$ cat src/rtl/proc_core_param.sv
// proc_core_param: parametrised multi-cycle core (IDLE/FETCH/EXEC/MEM/HALT).
// Each instruction fetches over a req/ack handshake and executes in one cycle.
// Loads and stores then spend at least one more cycle in a req/ack data
// access, so a shared arbiter can insert wait states on either port.
// Ports:
//   clk, rst           clock, synchronous active-high reset
//   enable             start/continue permission, sampled in IDLE only
//   core_id, n_cores   seed values for R[NREG-1] / R[NREG-2] on reset
//   imem_*             instruction fetch handshake (addr = PC)
//   dmem_*             data load/store handshake
//   halted, pc_out     status: HALT executed, registered PC
module proc_core_param #(
  parameter  int DATA_W  = 32,
  parameter  int ADDR_W  = 12,
  parameter  int PC_W    = 6,
  parameter  int RIDX_W  = 4,
  parameter  int ID_W    = 3,
  localparam int INSTR_W = 4 + 2*RIDX_W + ADDR_W
) (
  input  logic               clk,
  input  logic               rst,
  input  logic               enable,
  input  logic [ID_W-1:0]    core_id,
  input  logic [ID_W-1:0]    n_cores,
  output logic               imem_req,
  output logic [PC_W-1:0]    imem_addr,
  input  logic [INSTR_W-1:0] imem_rdata,
  input  logic               imem_ack,
  output logic               dmem_req,
  output logic               dmem_we,
  output logic [ADDR_W-1:0]  dmem_addr,
  output logic [DATA_W-1:0]  dmem_wdata,
  input  logic [DATA_W-1:0]  dmem_rdata,
  input  logic               dmem_ack,
  output logic               halted,
  output logic [PC_W-1:0]    pc_out
);
  localparam int NREG = 1 << RIDX_W;

  typedef enum logic [2:0] {S_IDLE, S_FETCH, S_EXEC, S_MEM, S_HALT} state_t;
  typedef enum logic [3:0] {
    OP_NOP, OP_LDI, OP_LOAD, OP_LOADR, OP_STORE, OP_STORER, OP_ADD, OP_SUB,
    OP_MUL, OP_INC, OP_JMP, OP_JZ, OP_JNZ, OP_MOV, OP_HALT, OP_RSVD
  } op_t;

  state_t            state;
  logic [PC_W-1:0]   pc;
  logic [INSTR_W-1:0] ir;
  logic              z_flag;
  logic [DATA_W-1:0] regs [NREG];

  // decode fields straight from IR
  op_t               op;
  logic [RIDX_W-1:0] ra, rb;
  logic [ADDR_W-1:0] imm;
  logic [DATA_W-1:0] va, vb;

  assign op  = op_t'(ir[INSTR_W-1 -: 4]);
  assign ra  = ir[INSTR_W-5 -: RIDX_W];
  assign rb  = ir[INSTR_W-5-RIDX_W -: RIDX_W];
  assign imm = ir[ADDR_W-1:0];
  // both operands read pre-write values, so ADD R1,R1 doubles R1
  assign va  = regs[ra];
  assign vb  = regs[rb];

  logic [DATA_W-1:0] res;
  logic              wr, zupd, jmp, mem, store;
  logic [ADDR_W-1:0] mem_addr;
  logic [PC_W-1:0]   pc_inc, pc_next;

  always_comb begin
    res   = '0;
    wr    = 1'b0;
    zupd  = 1'b0;
    jmp   = 1'b0;
    mem   = 1'b0;
    store = 1'b0;
    case (op)
      OP_LDI:    begin res = DATA_W'(imm);      wr = 1'b1; end
      OP_LOAD,
      OP_LOADR:  mem = 1'b1;
      OP_STORE,
      OP_STORER: begin mem = 1'b1; store = 1'b1; end
      OP_ADD:    begin res = va + vb;           wr = 1'b1; zupd = 1'b1; end
      OP_SUB:    begin res = va - vb;           wr = 1'b1; zupd = 1'b1; end
      OP_MUL:    begin res = va * vb;           wr = 1'b1; zupd = 1'b1; end
      OP_INC:    begin res = va + DATA_W'(1);   wr = 1'b1; zupd = 1'b1; end
      OP_JMP:    jmp = 1'b1;
      OP_JZ:     jmp = z_flag;
      OP_JNZ:    jmp = ~z_flag;
      OP_MOV:    begin res = vb;                wr = 1'b1; end
      default:   ;
    endcase
  end

  // immediate forms address by imm, register forms by the low bits of rb
  assign mem_addr = (op == OP_LOAD || op == OP_STORE) ? imm : vb[ADDR_W-1:0];
  assign pc_inc   = pc + PC_W'(1);
  assign pc_next  = jmp ? imm[PC_W-1:0] : pc_inc;

  always_ff @(posedge clk) begin
    if (rst) begin
      state      <= S_IDLE;
      pc         <= '0;
      ir         <= '0;
      z_flag     <= 1'b0;
      imem_req   <= 1'b0;
      dmem_req   <= 1'b0;
      dmem_we    <= 1'b0;
      dmem_addr  <= '0;
      dmem_wdata <= '0;
      halted     <= 1'b0;
      for (int i = 0; i < NREG; i++) regs[i] <= '0;
      regs[NREG-1] <= DATA_W'(core_id);
      regs[NREG-2] <= DATA_W'(n_cores);
    end else begin
      case (state)
        S_IDLE: if (enable) begin
          imem_req <= 1'b1;
          state    <= S_FETCH;
        end
        S_FETCH: if (imem_ack) begin
          ir       <= imem_rdata;
          imem_req <= 1'b0;
          state    <= S_EXEC;
        end
        S_EXEC: begin
          if (wr)   regs[ra] <= res;
          if (zupd) z_flag   <= (res == '0);
          if (op == OP_HALT) begin
            halted <= 1'b1;
            state  <= S_HALT;
          end else if (mem) begin
            dmem_req   <= 1'b1;
            dmem_we    <= store;
            dmem_addr  <= mem_addr;
            dmem_wdata <= va;
            state      <= S_MEM;
          end else begin
            pc    <= pc_next;
            state <= S_IDLE;
          end
        end
        S_MEM: if (dmem_ack) begin
          if (!dmem_we) regs[ra] <= dmem_rdata;
          dmem_req <= 1'b0;
          dmem_we  <= 1'b0;
          pc       <= pc_inc;
          state    <= S_IDLE;
        end
        S_HALT:  halted <= 1'b1;
        default: state  <= S_IDLE;
      endcase
    end
  end

  assign imem_addr = pc;
  assign pc_out    = pc;

endmodule
$ cat config.mk
export PLATFORM = asap7
export DESIGN_NAME = proc_core_param
export DESIGN_NICKNAME = d
export VERILOG_FILES = /design/src/rtl/proc_core_param.sv
export SDC_FILE = /design/constraint.sdc
export NUM_CORES = 2
export LEC_CHECK = 0
export ABC_AREA = 0
export ABC_CLOCK_PERIOD_IN_PS = 1870
export BUFFER_PORTS_ARGS = -buffer_cell BUFx2_ASAP7_75t_R
export CAP_MARGIN = 40
export CORE_ASPECT_RATIO = 0.7
export CORE_UTILIZATION = 30
export CORNER = TC
export DETAILED_ROUTE_END_ITERATION = 8
export PLACE_DENSITY_LB_ADDON = 0.1
export SLEW_MARGIN = 20
export SYNTH_ARGS = -nofsm -noshare
export SYNTH_HDL_FRONTEND = slang
export SYNTH_SLANG_ARGS = --single-unit
$ cat constraint.sdc
# times in ps, capacitances in fF
create_clock -name clk -period 1870 [get_ports clk]
set_input_delay 187 -clock clk [delete_from_list [all_inputs] [get_ports clk]]
set_output_delay 187 -clock clk [all_outputs]
set_load 5 [all_outputs]
==> impl_results.md <==
* Maximum clock frequency at 615.6 MHz
* First-pass GRT wire length at 39200 um
* Die area at 0.002882 mm2
* YS warnings at 1
* Die H at 45.22 um
* Share of power burned in registers at 21.9%
* Final period utilization at 86.87%
* Row count at between 150 and 200
* Psw at 0.8070 mW
* Leak at 871.4 nW
* # nets final at 7431
* Register area share after synthesis at 21.93%
* Post-DP HPWL at 19190 um
* Slew Viols, Final at 0
* Combinational power share at 56.7%
* GRT overflow at 0
* Vias post-DR at 64.80k
* CTS Hold Buffers Added at 0
* Critical path peak fanout at 56
* Slew @ Worst Pin at 239.6 ps
* Clock share of power at 21.4%
* Max Root-Sink Buffers at 3
* Int Pwr at 1.021 mW
* Synthesized cell area at 800.5 um2
* Slew margin rel. at 25.14%
* Die Wd at approximately 64 um
* Most used cell, CP: XNOR2x2
* Router iterations before antenna repair at 4
* Synth async-reset ratio at 0%
* Layout cell share with drive strength beyond 1 at a little under a third
* Final WS setup at 245.5 ps
* Clock Skews at 14.37 ps
* Final TNS setup at 0 ps
* Placed cell count at 7394
* Post-route DRC violation count at 0
* Required @ worst endpoint at 1953 ps
* Setup CP Type: register to register
* Synth Net Count at 7723
* Avg Cell Area, Syn at 0.1103 um2
* Final min period at approximately 1600 ps
* Initial Util at 30.24%
* Antenna Nets Post-Route at 0
* Status: finished clean
* Max-cap violations at 0
* Critical path startpoint category: register
* Power Dens Cells at 2239 mW/mm2
* Synth-to-layout area growth at 2.042%
* Reg clk slew, reported paths at 17 ps
* CORE AREA at 0.002647 mm2
* Count of different cell masters after synthesis at 47
* WL per Instance at roughly 3.8 um
* Pin count of the biggest net entering global routing at 88
* Worst EP arrival at 1707 ps
* FF+latch count, synth at around 600
* Vias per cell at between 8 and 9
* CTS tree: done
* Crit-path slowest cell: DFFHQNx3
* Count of final setup violators at 0
* Num CTS Buffers at 37
* Final RePlAce weighted congestion at 0.5885
* Final hold violations at 0
* Post-CTS resize count at 0
* Initial DRC Count at 1430
* CTS root buffer: BUFx16f
* Diodes inserted at 0
* Worst-Skew Late Latency at between 90 and 100 ps
* Post-route cell area at 816.8 um2
* H-tree lvl count at 2
* GRT Total Usage at between 10% and 20%
* Final wirelength at 28620 um
* Switching share of total power at 44.12%
* Peak VDD IR at 827.3 uV
* I/O pin cnt at 127
* Top_reg_cell synth: DFFHQNx1
* Post-synthesis cell count at 7256
* Worst stage delay on the critical path at 122 ps
* Pre-CTS setup slack at 270.1 ps
* Tightest Hold Check Type: register to register
* PortBufs at 126
* Unrepaired setup endpoints after global routing: false
* Vias in the first global route at 54.65k
* Crit end category: register
* Non-Filler Instances at 7472
* Clk sinks at roughly 600
* Placed instance area at 792.8 um2
* Postcts setup bufs at 0
## sequential cells by signal, summed over array words and instances (netlist names), named ones only
| name | cells |
|---|---|
| dmem_addr | 12 |
| regs | 512 |
| z_flag | 1 |
| dmem_wdata | 32 |
| imem_addr | 6 |
| ir | 24 |
| halted | 1 |
| imem_req | 1 |
| dmem_req | 1 |
| state | 3 |
| dmem_we | 1 |
## metrics by stage
step	utilization, %	power [mW]	hold slack [ps]
final	30.85	1.829	66.78
after global routing	30.85	1.891	70.50
after CTS	30.75	1.829	67.39
after detailed placement	29.95	1.444	66.68
after global placement	29.92	1.445	67.00
after floorplan	-	1.298	64.22
## critical path: cells and delay by family, from the launching register on
kind,cells,cell delay (ps)
xor+xnor,9,304
flops,1,122
simple gates,2,72
compound gates,6,307
fa+ha+maj,8,527
buf+inv,4,219
## kinds of logic after synthesis
family,share of synthesized area (%)
compound gates,26.25
xor+xnor,5.231
fa+ha+maj,11.10
buf+inv,12.53
flops,21.93
simple gates,22.96
## layout by cell type (no fill, tap or decap), types with 7 or more instances in the layout
cell type | netlist | layout
MAJx2 | 55 | 55
OR2x2 | 89 | 89
AO32x1 | 19 | 19
BUFx6f | 5 | 30
XNOR2x2 | 173 | 173
AND2x2 | 484 | 484
OA211x2 | 513 | 513
OR3x1 | 477 | 477
NAND3x1 | 8 | 8
AND4x1 | 30 | 30
AO22x1 | 37 | 37
DFFHQNx1 | 602 | 595
OAI21x1 | 121 | 121
INVx3 | 0 | 9
BUFx3 | 28 | 92
AO21x1 | 834 | 834
NAND2x1 | 661 | 661
BUFx2 | 552 | 126
AOI211x1 | 19 | 19
BUFx10 | 0 | 8
AO221x1 | 26 | 26
OA33x2 | 12 | 12
OA21x2 | 327 | 327
AOI21x1 | 22 | 22
NOR2x1 | 168 | 168
AO222x2 | 23 | 23
OR5x1 | 17 | 17
AO31x2 | 7 | 7
AND3x1 | 99 | 99
FAx1 | 400 | 400
BUFx24 | 0 | 37
XOR2x2 | 87 | 87
OR4x1 | 19 | 19
INVx1 | 1287 | 1282
NOR3x1 | 11 | 11
AOI22x1 | 11 | 11
AO211x2 | 8 | 8
BUFx16f | 0 | 8
## power groups by stage
stage	logic, mW	registers [mW]	clock network, mW
final	1.04	0.401	0.391
after global routing	1.08	0.401	0.408
after CTS	1.03	0.402	0.395
after detailed placement	1.03	0.415	0
after global placement	1.03	0.415	0
after floorplan	0.891	0.407	0
## worst paths after layout
check	start	endpoint	slack, ps	cells after the start
worst min-delay path	dmem_addr[0]	dmem_addr[0]	67	2
worst max-delay path	register	regs[1][31]	245	29
worst max register to register	register	regs[1][31]	245	29
worst min register to register	dmem_addr[0]	dmem_addr[0]	67	2
## synthesized netlist by cell type (11+ instances only)
cell type	instances	area share [%]
FAx1	400	10
AND3x1	99	1.1
XNOR2x2	173	3.5
OR4x1	19	0.24
AND4x1	30	0.38
BUFx2	552	5.0
AO21x1	834	9.1
AND2x2	484	5.3
AO222x2	23	0.50
DFFHQNx1	602	22
OA21x2	327	4.2
AO32x1	19	0.28
NOR2x1	168	1.8
AOI21x1	22	0.32
AOI22x1	11	0.20
AO221x1	26	0.47
OA33x2	12	0.22
AOI211x1	19	0.42
OAI21x1	121	1.8
OR5x1	17	0.25
OA211x2	513	7.5
NOR3x1	11	0.22
AO22x1	37	0.61
OR2x2	89	0.97
BUFx3	28	0.31
OR3x1	477	5.2
MAJx2	55	0.90
INVx1	1287	7.0
NAND2x1	661	7.2
XOR2x2	87	1.7
## per-layer routing
| metal | up-vias | wire [um] | track usage (%) | share of wire, % |
|---|---|---|---|---|
| M1 | 22150 | - | - | - |
| M2 | 38420 | 13200 | 31.29 | 46 |
| M3 | 4002 | 12740 | 21.45 | 45 |
| M4 | 224 | 2450 | 2.736 | 8.6 |
| M5 | 0 | 228 | 0.5794 | 0.80 |
| M6 | 0 | 0 | 0 | 0 |
| M7 | - | 0 | 0 | 0 |
## final cells by class
type,count,area [um2]
flip-flops and latches,602,175.7
multi-input cells,4778,524.6
clock buffers,51,18.36
well taps,479,13.97
clock inverters,17,2.989
repair buffers,257,24.65
inverters,1288,56.48
fillers,12810,1831
Note: power is estimated with default switching activity, not from simulation.
